File: src/rtl/inst_fetch_unit.sv
// PC generation and fetch sequencing front end: issues 128-bit imem line reads,
// tracks the one-cycle read latency and presents per-slot valid/PC downstream.
module inst_fetch_unit #(
  parameter logic [31:0] RESET_PC        = 32'h0000_0000,
  parameter int          IMEM_ADDR_WIDTH = 10
) (
  input  logic                       i_clk,
  input  logic                       i_rst,
  input  logic                       i_start,
  input  logic                       i_stall,
  input  logic                       i_redirect_vld,
  input  logic [31:0]                i_redirect_pc,
  output logic                       o_imem_rd_en,
  output logic [IMEM_ADDR_WIDTH-1:0] o_imem_rd_addr,
  output logic [1:0]                 o_sel,
  output logic                       o_inst_vld_1,
  output logic                       o_inst_vld_2,
  output logic [31:0]                o_pc_1,
  output logic [31:0]                o_pc_2,
  output logic                       o_misalign_err
);

  typedef enum logic {IDLE, RUN} state_t;

  state_t      state_q;
  logic [31:0] pc_q;
  logic [31:0] f1_pc;
  logic        f1_vld;
  logic [31:0] pc_step;
  logic [31:0] redirect_target;
  logic        redirect_misaligned;

  // An odd slot fetches a single instruction so the next fetch lands on a pair boundary.
  assign pc_step             = pc_q[2] ? 32'd4 : 32'd8;
  assign redirect_target     = {i_redirect_pc[31:2], 2'b00};
  assign redirect_misaligned = |i_redirect_pc[1:0];

  always_ff @(posedge i_clk) begin
    if (i_rst) begin
      state_q        <= IDLE;
      pc_q           <= RESET_PC;
      f1_pc          <= RESET_PC;
      f1_vld         <= 1'b0;
      o_misalign_err <= 1'b0;
    end else begin
      o_misalign_err <= 1'b0;
      case (state_q)
        IDLE: begin
          if (i_start) begin
            state_q <= RUN;
          end
        end
        RUN: begin
          // Redirect beats stall and kills whatever line is currently in flight.
          if (i_redirect_vld) begin
            pc_q           <= redirect_target;
            f1_vld         <= 1'b0;
            o_misalign_err <= redirect_misaligned;
          end else if (!i_stall) begin
            f1_pc  <= pc_q;
            f1_vld <= 1'b1;
            pc_q   <= pc_q + pc_step;
          end
        end
        default: begin
          state_q <= IDLE;
        end
      endcase
    end
  end

  assign o_imem_rd_en   = (state_q == RUN) && (!i_stall || i_redirect_vld);
  assign o_imem_rd_addr = pc_q[IMEM_ADDR_WIDTH+3:4];
  assign o_sel          = f1_pc[3:2];
  assign o_inst_vld_1   = f1_vld;
  assign o_inst_vld_2   = f1_vld & ~f1_pc[2];
  assign o_pc_1         = f1_pc;
  assign o_pc_2         = f1_pc + 32'd4;

endmodule

File: config.mk
export PLATFORM = ihp-sg13g2
export DESIGN_NAME = inst_fetch_unit
export DESIGN_NICKNAME = d
export VERILOG_FILES = /design/src/rtl/inst_fetch_unit.sv
export SDC_FILE = /design/constraint.sdc
export NUM_CORES = 1
export LEC_CHECK = 0
export BUFFER_PORTS_ARGS = -buffer_cell sg13g2_buf_2
export CAP_MARGIN = 20
export CORE_UTILIZATION = 59
export CTS_CLUSTER_DIAMETER = 120
export DETAILED_ROUTE_END_ITERATION = 16
export PLACE_DENSITY = 0.88
export SYNTH_ARGS = -nofsm -noshare
export SYNTH_HDL_FRONTEND = slang
export SYNTH_SLANG_ARGS = --single-unit
File: constraint.sdc
create_clock -name i_clk -period 3.4 [get_ports i_clk]
set_input_delay 0.17 -clock i_clk [delete_from_list [all_inputs] [get_ports i_clk]]
set_output_delay 0.17 -clock i_clk [all_outputs]
set_load 0.01 [all_outputs]
==> results.sh, run 1 <==
export IMPL_design_core_area_mm2=0.0124
export IMPL_peakVddDrop_mv=4.63
export IMPL_crit_path_cell_trace="nand4_1 > or3_1 > nor2_2 > buf_1 > nand3_1 > xnor2_1 > buf_2"
export IMPL_die_w_um=149
export IMPL_crit_required_ps=3230
export IMPL_route_detailed_drc=0
export IMPL_reg2reg_depth=5
export IMPL_drtIter0Drc=255
export IMPL_slowest_stage="dfrbpq_1"
export IMPL_grt_pass1_vias=4138
export IMPL_drv_fanout=1
export IMPL_drt_total_wl_um=17400
export IMPL_ys_ff_latch=63
export IMPL_vias_per_cell=6.12
export IMPL_final_nets=740
export IMPL_placementRows=29
export IMPL_rsz0062_at_grt="false"
export IMPL_crit_fanout=8
export IMPL_insertion_delay_ps=330
export IMPL_drtPass1Iterations=4
export IMPL_status="finished, violations left"
export IMPL_netlist_area_mm2=0.00762
export IMPL_cts_resized=0
export IMPL_nWellTaps=0
export IMPL_slew_headroom_pct=82.2
export IMPL_hold_viol=0
export IMPL_grt_pass1_wl_um=27300
export IMPL_finalSetupTns_ps=0
export IMPL_cp_end_kind="primary output"
export IMPL_dp_hpwl_um=13600
export IMPL_grt_max_degree=17
export IMPL_synth_distinct_cells=35
export IMPL_cts_tree="done"
export IMPL_overflow=0
export IMPL_layout_common_cells="buf_2, nand2_1, dfrbpq_1, tiehi, a21oi_1"
export IMPL_hp_class="primary input to flop"
export IMPL_portBuffers=112
export IMPL_drv_slew=0
export IMPL_clock_sinks=63
export IMPL_final_util_pct=73.7
export IMPL_post_route_period_util_pct=56.5
export IMPL_fin_ws_ps=1480
export IMPL_cap_violations=0
export IMPL_synthFlopType="dfrbpq_1"
export IMPL_syn_avg_cell_area_um2=14.3
export IMPL_hold_ws_ps=17.7
export IMPL_period_minus_slack_ps=1920
export IMPL_ctsHoldBuffers=0
export IMPL_place_ws_ps=1840
export IMPL_track_usage_pct=10.8
export IMPL_antenna_found_initial=0
export IMPL_cp_depth=7
export IMPL_syn_inst=534
export IMPL_cts_buffers_inserted=17
export IMPL_wl_per_cell_um=24.8
export IMPL_crit_path_max_incr_delay_ps=260
export IMPL_clk_pin_slew_ps=30
export IMPL_cp_arrival_ps=1750
export IMPL_clockBufferDepth=2
export IMPL_violations="fanout limit"
export IMPL_initial_utilization_pct=61.4
export IMPL_post_cts_setup_buffers=0
export IMPL_htreeDepth=4
export IMPL_globalplace_congestion=0.519
export IMPL_cp_start_kind="flop"
export IMPL_setup_violations=0
export IMPL_fin_worst_skew_ps=3.38
export IMPL_clk_root_buffer_cell="buf_4"
export IMPL_powerDensity_mw_per_mm2=191
export IMPL_ant_nets=0
export IMPL_dieHeight_um=149
export IMPL_critical_path_top_delay_family="simple AND/OR/NAND/NOR gates"
export IMPL_seq_area_frac_synth_pct=40.5
export IMPL_areaGrowthSynthToFinish_pct=20.0
export IMPL_num_vias=4293
export IMPL_worstMarginPinSlew_ps=447
export IMPL_dieArea_mm2=0.0221
export IMPL_yosys_warnings=1
export IMPL_crit_type="flop to primary output"
export IMPL_io_pins=117
export IMPL_leakage_uw=0.252
export IMPL_n_antenna_cell=0
export IMPL_layout_commonest_cell="buf_2"
export IMPL_layout_drive_gt1_share_pct=18.9
export IMPL_path_buf_inv=2
export IMPL_fmax_mhz=520
export IMPL_hold_depth=3
[cells by family (layout without fill, tap and decap cells)]
| logic type | after synthesis | count (layout) | synth area share (%) |
|---|---|---|---|
| AO/OA/AOI/OAI | 114 | 114 | 14.7 |
| XOR/XNOR | 29 | 29 | 5.52 |
| buffers and inverters | 85 | 188 | 9.88 |
| flip-flops | 63 | 63 | 40.5 |
| multiplexers | 8 | 8 | 1.93 |
| other | 2 | 67 | 0.190 |
| AND/OR/NAND/NOR | 233 | 233 | 27.3 |
[flip-flops by register name, indices dropped and copies added (netlist names)]
register and flops:
o_pc_1 30, pc_q 30, o_inst_vld_1 1, o_misalign_err 1
state_q 1
[report_power, final]
group / total, uW / internal, uW / switching [uW]
clock network: 568 / 355 / 213
logic: 125 / 49.8 / 74.9
registers: 1050 / 1030 / 21.8
total: 1750 / 1440 / 310
[cell type report]
class | instances | area [um^2]
multi-input combinational | 384 | 3770
sequential | 63 | 3090
inverter | 17 | 92.5
tie | 67 | 486
timing repair buffer | 153 | 1310
clock inverter | 1 | 5.44
clock buffer | 17 | 392
fill | 598 | 3270
[worst min-delay path: stages]
cell and delay [ps]:
buf_2 60, inv_1 30, a21oi_1 50
[final timing paths]
path / start / to / slack [ps]
max: o_pc_1[3]$_SDFFE_PP0P_ / o_pc_2[21] / 1480
min reg2reg: o_inst_vld_1$_SDFFE_PP0P_ / o_inst_vld_1$_SDFFE_PP0P_ / 330
max reg2reg: pc_q[12]$_SDFFE_PP0P_ / pc_q[20]$_SDFFE_PP0P_ / 1790
min: i_start / state_q$_SDFF_PP0_ / 20
[metrics by stage]
step	cell area, um^2	instances	power (uW)
floorplan	8100	599	1140
global placement	8750	684	1180
detailed placement	8750	684	1190
CTS	9150	702	1750
global route	9150	702	1800
finish	9150	702	1750
[synthesized netlist by cell type, types with 2 or more instances]
master | n | area (um^2)
a21o_1 | 4 | 50.8
a21oi_1 | 57 | 517
a221oi_1 | 9 | 131
a22oi_1 | 12 | 130
and2_1 | 16 | 145
and3_1 | 8 | 102
and4_1 | 13 | 189
buf_1 | 37 | 269
buf_2 | 19 | 172
buf_4 | 7 | 102
buf_8 | 5 | 118
dfrbpq_1 | 63 | 3090
inv_1 | 17 | 92.5
mux2_1 | 7 | 127
nand2_1 | 89 | 646
nand2b_1 | 9 | 81.6
nand3_1 | 25 | 227
nand3b_1 | 5 | 63.5
nand4_1 | 14 | 152
nor2_1 | 26 | 189
nor2b_1 | 7 | 63.5
nor3_1 | 10 | 90.7
nor4_1 | 2 | 21.8
o21ai_1 | 32 | 290
or2_1 | 4 | 36.3
xnor2_1 | 23 | 334
xor2_1 | 6 | 87.1
[metal layers]
layer / GRT usage, % / wire, um / vias to the layer above
Metal5: 0 / 12 / -
Metal4: 0.834 / 953 / 6
Metal3: 16.0 / 7540 / 181
Metal2: 27.9 / 8870 / 1981
Metal1: - / - / 2125
(Power assumes the default switching activity.)
==> run 2, diff against run 1 <==
--- a/config.mk
+++ b/config.mk
@@ -5,12 +5,13 @@
 export SDC_FILE = /design/constraint.sdc
 export NUM_CORES = 1
 export LEC_CHECK = 0
+export ABC_AREA = 1
 export BUFFER_PORTS_ARGS = -buffer_cell sg13g2_buf_2
 export CAP_MARGIN = 20
-export CORE_UTILIZATION = 59
+export CORE_UTILIZATION = 49
 export CTS_CLUSTER_DIAMETER = 120
 export DETAILED_ROUTE_END_ITERATION = 16
-export PLACE_DENSITY = 0.88
+export PLACE_DENSITY = 0.79
 export SYNTH_ARGS = -nofsm -noshare
 export SYNTH_HDL_FRONTEND = slang
 export SYNTH_SLANG_ARGS = --single-unit
==> constraint.sdc (replaced) <==
create_clock -name i_clk -period 1.7 [get_ports i_clk]
set_input_delay 0.085 -clock i_clk [delete_from_list [all_inputs] [get_ports i_clk]]
set_output_delay 0.085 -clock i_clk [all_outputs]
set_load 0.01 [all_outputs]
==> run 2 against run 1 <==
- the run ends with fanout limit, setup timing unresolved
- via count fell by 2.4%
- core utilization grew 0.64 points
- largest power group unchanged
- clock skew grew 0.68 ps
- die area grew 6.3%
- cell area is 8.3% higher
- critical path depth increased by 17
- sequential power grew 100%
- final cell count is 13% higher
- clock-buffer cell count is 14 higher
- critical path type unchanged
==> results.sh, run 2 <==
export IMPL_netlist_area_mm2=0.00685
export IMPL_fin_ws_ps=-906
export IMPL_route_detailed_drc=0
export IMPL_design_core_area_mm2=0.0133
export IMPL_yosys_warnings=1
export IMPL_status="finished, violations left"
export IMPL_drtIter0Drc=252
export IMPL_synthFlopType="dfrbpq_1"
export IMPL_grtUsagemetal2_pct=29.2
export IMPL_ys_top_cells_by_count="a21oi_1, dfrbpq_1, inv_1"
export IMPL_violations="fanout limit, setup timing"
export IMPL_drt_total_wl_um=17600
export IMPL_grtUsagemetal4_pct=0.544
export IMPL_crit_fanout=3
export IMPL_crit_type="flop to primary output"
export IMPL_yosysMostFrequentCell="a21oi_1"
export IMPL_grt_max_degree=17
export IMPL_layout_common_cells="buf_1, buf_2, a21oi_1"
export IMPL_io_pins=117
export IMPL_track_usage_pct=10.4
export IMPL_peakVddDrop_mv=6.91
export IMPL_syn_avg_cell_area_um2=14.3
export IMPL_fin_cells=790
export IMPL_final_util_pct=74.3
export IMPL_powerDensity_mw_per_mm2=384
export IMPL_htreeDepth=4
export IMPL_fin_worst_skew_ps=4.06
export IMPL_clock_sinks=63
export IMPL_placementRows=30
export IMPL_leakage_uw=0.281
export IMPL_muxShareOfSynthArea_pct=0
export IMPL_dieHeight_um=153
export IMPL_final_nets=814
export IMPL_drv_slew=0
export IMPL_dp_cells=704
export IMPL_cp_end_kind="primary output"
export IMPL_synth_distinct_cells=31
export IMPL_n_antenna_cell=0
export IMPL_drv_fanout=1
export IMPL_antenna_found_initial=0
export IMPL_portBuffers=112
export IMPL_die_w_um=153
export IMPL_grt_pass1_wl_um=28100
export IMPL_period_minus_slack_ps=2610
export IMPL_slew_headroom_pct=90.8
export IMPL_layout_drive_gt1_share_pct=25.1
export IMPL_overflow=0
export IMPL_cap_violations=0
export IMPL_hp_class="primary input to flop"
export IMPL_setup_violations=29
export IMPL_dieArea_mm2=0.0235
export IMPL_wl_per_cell_um=22.3
export IMPL_hold_ws_ps=15.1
export IMPL_synthSimpleGateAreaFrac_pct=15.8
export IMPL_cp_start_kind="flop"
export IMPL_synth_compound_area_share_pct=21.4
export IMPL_worstMarginPinSlew_ps=230
export IMPL_synth_area_leaders="dfrbpq_1, a21oi_1, o21ai_1"
export IMPL_ys_ff_latch=63
export IMPL_initial_utilization_pct=51.4
export IMPL_clk_pin_slew_ps=30
export IMPL_globalplace_congestion=0.512
export IMPL_cts_tree="done"
export IMPL_hold_viol=0
export IMPL_ant_nets=0
export IMPL_finalSetupTns_ps=-14600
export IMPL_seq_area_frac_synth_pct=45.0
export IMPL_cp_arrival_ps=2520
export IMPL_layout_commonest_cell="buf_1"
export IMPL_vias_per_cell=5.30
export IMPL_use_metal3_pct=13.9
export IMPL_syn_inst=479
export IMPL_clockBufferDepth=2
export IMPL_cts_buffers_inserted=17
export IMPL_synthXorXnorAreaFrac_pct=7.41
export IMPL_grt_pass1_vias=4224
export IMPL_clk_root_buffer_cell="buf_4"
export IMPL_drtPass1Iterations=4
export IMPL_insertion_delay_ps=330
export IMPL_synth_top_area_share_pct=45.0
export IMPL_dp_hpwl_um=13000
export IMPL_post_route_period_util_pct=153
export IMPL_busiest_layer="Metal2"
export IMPL_areaGrowthSynthToFinish_pct=44.5
export IMPL_rsz0062_at_grt="true"
export IMPL_num_vias=4188
export IMPL_n_fill_cell=605
export IMPL_crit_required_ps=1620
export IMPL_synth_comb_area_leader="compound AO/OA/AOI/OAI gates"
export IMPL_yosysTopAreaCell="dfrbpq_1"
export IMPL_fmax_mhz=384
export IMPL_nWellTaps=0
==> run 2: stage by stage <==
stage	setup slack (ps)	cell area (um^2)	power (uW)
floorplan	-504	7390	2380
global placement	-358	8740	2520
detailed placement	-457	8740	2540
CTS	-746	9890	3810
global route	-1170	9910	3940
finish	-906	9910	3810
==> run 2: area by class of cell <==
class | instances | area (um^2) | area share [%]
clock buffer | 31 | 494 | 4.98
clock inverter | 1 | 5.44 | 0.0549
inverter | 61 | 347 | 3.50
multi-input combinational | 309 | 3190 | 32.2
sequential | 63 | 3100 | 31.2
tie | 67 | 486 | 4.91
timing repair buffer | 258 | 2290 | 23.1
==> run 2: worst paths after layout <==
check	to	depth (start not counted)	start	slack, ps
min	pc_q[8]$_SDFFE_PP0P_	3	i_redirect_pc[8]	20
max	o_pc_2[31]	24	o_pc_1[3]$_SDFFE_PP0P_	-910
max reg2reg	pc_q[28]$_SDFFE_PP0P_	17	pc_q[4]$_SDFFE_PP0P_	-320
min reg2reg	state_q$_SDFF_PP0_	2	state_q$_SDFF_PP0_	310
==> run 2: cell families after synthesis <==
group / Yosys count
compound gates: 151
xor+xnor: 35
buf+inv: 105
flops: 63
other cells: 2
simple gates: 123
==> run 2: what timing repair did <==
action / in CTS / in global routing
setup buffers: 57 / 15
gates resized for setup: 11 / 25
pin swaps: 10 / 14
hold endpoints to repair: 13 / 0
hold buffers: 13 / 0
setup endpoints to repair: 28 / 34
==> run 2: power by group <==
part / internal [uW] / switching [uW] / total (uW)
Combinational: 167 / 228 / 396
Clock: 802 / 456 / 1260
Sequential: 2110 / 48.4 / 2150
Total: 3080 / 733 / 3810
==> run 2: routing by layer <==
metal / wire [um] / part of all wire (%)
Metal5: 17 / 0.097
Metal4: 1180 / 6.7
Metal2: 9590 / 55
Metal3: 6790 / 39
==> run 2: worst max-delay path: stages, from the launching register on <==
cell	delay, ps
dfrbpq_2	190
nand2_2	60
nor2_2	90
nand2_2	60
buf_1	80
nor2_2	70
nand2_2	70
nor2_2	80
nand2_2	70
nor2_2	80
nand2_2	60
nor2_2	70
nand2_2	60
nor2_2	100
nand2_2	70
nor2_2	80
nand3_1	140
nor3_2	100
nand3_1	130
nand2b_2	150
nor3_2	120
nand2_1	70
nand2_1	50
nand2_1	50
buf_2	90
==> run 3, diff against run 2 <==
--- a/config.mk
+++ b/config.mk
@@ -8,6 +8,7 @@
 export ABC_AREA = 1
 export BUFFER_PORTS_ARGS = -buffer_cell sg13g2_buf_2
 export CAP_MARGIN = 20
+export CORE_ASPECT_RATIO = 0.7
 export CORE_UTILIZATION = 49
 export CTS_CLUSTER_DIAMETER = 120
 export DETAILED_ROUTE_END_ITERATION = 16
==> run 3 against run 2 <==
- the flow still finishes with violations (fanout limit, setup timing)
- first-iteration DRC count grew 8.3%
- wire length grew 7.4%
- register-to-register slack got worse by 110 ps
- flip-flop and latch count stayed put
- power rose by 22%
- critical path depth rose by 8
- fmax down 13%
- non-clock buffer count rose by 25
- cell area is 4.9% higher
- global-route usage up 0.44 points
- largest cell class unchanged
- via count is 2.2% higher
- clock skew increased by 3.4 ps
==> results.sh, run 3 (synthesized netlist as in run 2, its figures left out) <==
export IMPL_design_core_area_mm2=0.0133
export IMPL_num_vias=4280
export IMPL_vias_per_cell=5.25
export IMPL_crit_path_max_incr_delay_ps=190
export IMPL_fin_cells=815
export IMPL_track_usage_pct=10.9
export IMPL_clockBufferDepth=2
export IMPL_design_area_mm2=0.0104
export IMPL_wl_per_cell_um=23.2
export IMPL_crit_required_ps=1620
export IMPL_fin_worst_skew_ps=7.43
export IMPL_route_detailed_drc=0
export IMPL_powerDensity_mw_per_mm2=447
export IMPL_htreeDepth=4
export IMPL_finalSetupTns_ps=-15980
export IMPL_dp_hpwl_um=12700
export IMPL_cts_tree="done"
export IMPL_slowest_stage="dfrbpq_2"
export IMPL_post_route_period_util_pct=176
export IMPL_cp_end_kind="primary output"
export IMPL_period_minus_slack_ps=3000
export IMPL_die_w_um=176
export IMPL_hp_class="primary input to flop"
export IMPL_setup_violations=32
export IMPL_cts_buffers_inserted=17
export IMPL_drt_total_wl_um=18900
export IMPL_grt_pass1_wl_um=29100
export IMPL_grt_pass1_vias=4384
export IMPL_crit_fanout=2
export IMPL_violations="fanout limit, setup timing"
export IMPL_drv_slew=0
export IMPL_layout_common_cells="buf_1, buf_2, a21oi_1"
export IMPL_leakage_uw=0.258
export IMPL_insertion_delay_ps=290
export IMPL_dieHeight_um=134
export IMPL_n_antenna_cell=0
export IMPL_initial_utilization_pct=51.6
export IMPL_placementRows=25
export IMPL_portBuffers=112
export IMPL_nWellTaps=0
export IMPL_drtIter0Drc=273
export IMPL_clk_root_buffer_cell="buf_8"
export IMPL_overflow=0
export IMPL_drtPass1Iterations=4
export IMPL_worstMarginPinSlew_ps=296
export IMPL_hold_viol=0
export IMPL_crit_type="flop to primary output"
export IMPL_clock_sinks=63
export IMPL_peakVddDrop_mv=11.0
export IMPL_antenna_found_initial=0
export IMPL_fin_ws_ps=-1300
export IMPL_dp_cells=702
export IMPL_status="finished, violations left"
export IMPL_cp_arrival_ps=2910
export IMPL_cp_start_kind="flop"
export IMPL_dieArea_mm2=0.0236
export IMPL_fmax_mhz=333
export IMPL_globalplace_congestion=0.509
export IMPL_rsz0062_at_grt="true"
export IMPL_final_nets=839
export IMPL_cp_common_cell="buf_1"
export IMPL_drv_fanout=1
export IMPL_slew_headroom_pct=88.2
export IMPL_dpl_cell_area_mm2=0.00874
export IMPL_io_pins=117
export IMPL_layout_drive_gt1_share_pct=25.2
export IMPL_hold_ws_ps=23.5
export IMPL_areaGrowthSynthToFinish_pct=51.7
export IMPL_layout_commonest_cell="buf_1"
export IMPL_grt_max_degree=17
export IMPL_cap_violations=0
export IMPL_clk_pin_slew_ps=30
export IMPL_ant_nets=0
run 3: worst max-delay path: cells and delay by family (launching register included):
family | cells | cell delay (ps)
simple gates | 4 | 260
xor+xnor | 1 | 90
flops | 1 | 190
buf+inv | 27 | 2090
run 3: routing by layer:
metal   vias up  routed length [um]  share of wire [%]  global-route usage, %
Metal2     1902                9800                 52                   28.2
Metal5        -                  13              0.069                      0
Metal3      168                7870                 42                   16.0
Metal4        2                1200                6.3                  0.839
Metal1     2208                   -                  -                      -
run 3: layout make-up:
cell class,instances,area (um^2)
clock inverters,1,5.44
clock buffers,31,851
inverters,61,348
tie cells,67,486
repair buffers,283,2420
flip-flops and latches,63,3100
multi-input cells,309,3190
fillers,575,2890
run 3: path summary, 6_finish.rpt:
path	startpoint	end	slack [ps]	depth (start not counted)
setup / recovery	o_pc_1[3]$_SDFFE_PP0P_	o_pc_2[7]	-1300	32
hold reg to reg	state_q$_SDFF_PP0_	state_q$_SDFF_PP0_	310	2
hold / removal	i_redirect_pc[3]	pc_q[3]$_SDFFE_PP0P_	20	3
setup reg to reg	pc_q[6]$_SDFFE_PP0P_	pc_q[28]$_SDFFE_PP0P_	-430	18
run 3: stage by stage:
step | setup WS (ps) | power (uW) | utilization, %
global route | -1490 | 4790 | 78.2
global placement | -460 | 2520 | 65.7
finish | -1300 | 4640 | 78.2
floorplan | -504 | 2380 | -
detailed placement | -612 | 2530 | 65.7
CTS | -881 | 4630 | 79.0
run 3: power by group:
part,internal [uW],switching [uW],total [uW]
Clock,1500,590,2090
Sequential,2110,48.1,2160
Combinational,163,233,396
Total,3770,871,4640
run 3: repair_timing:
action / in CTS / in global routing
gates resized for setup: 16 / 24
setup endpoints to repair: 28 / 37
hold buffers: 7 / 0
endpoints found under the hold margin: 6 / 0
pin swaps: 17 / 12
cloned: 0 / 0
setup buffers: 103 / 42
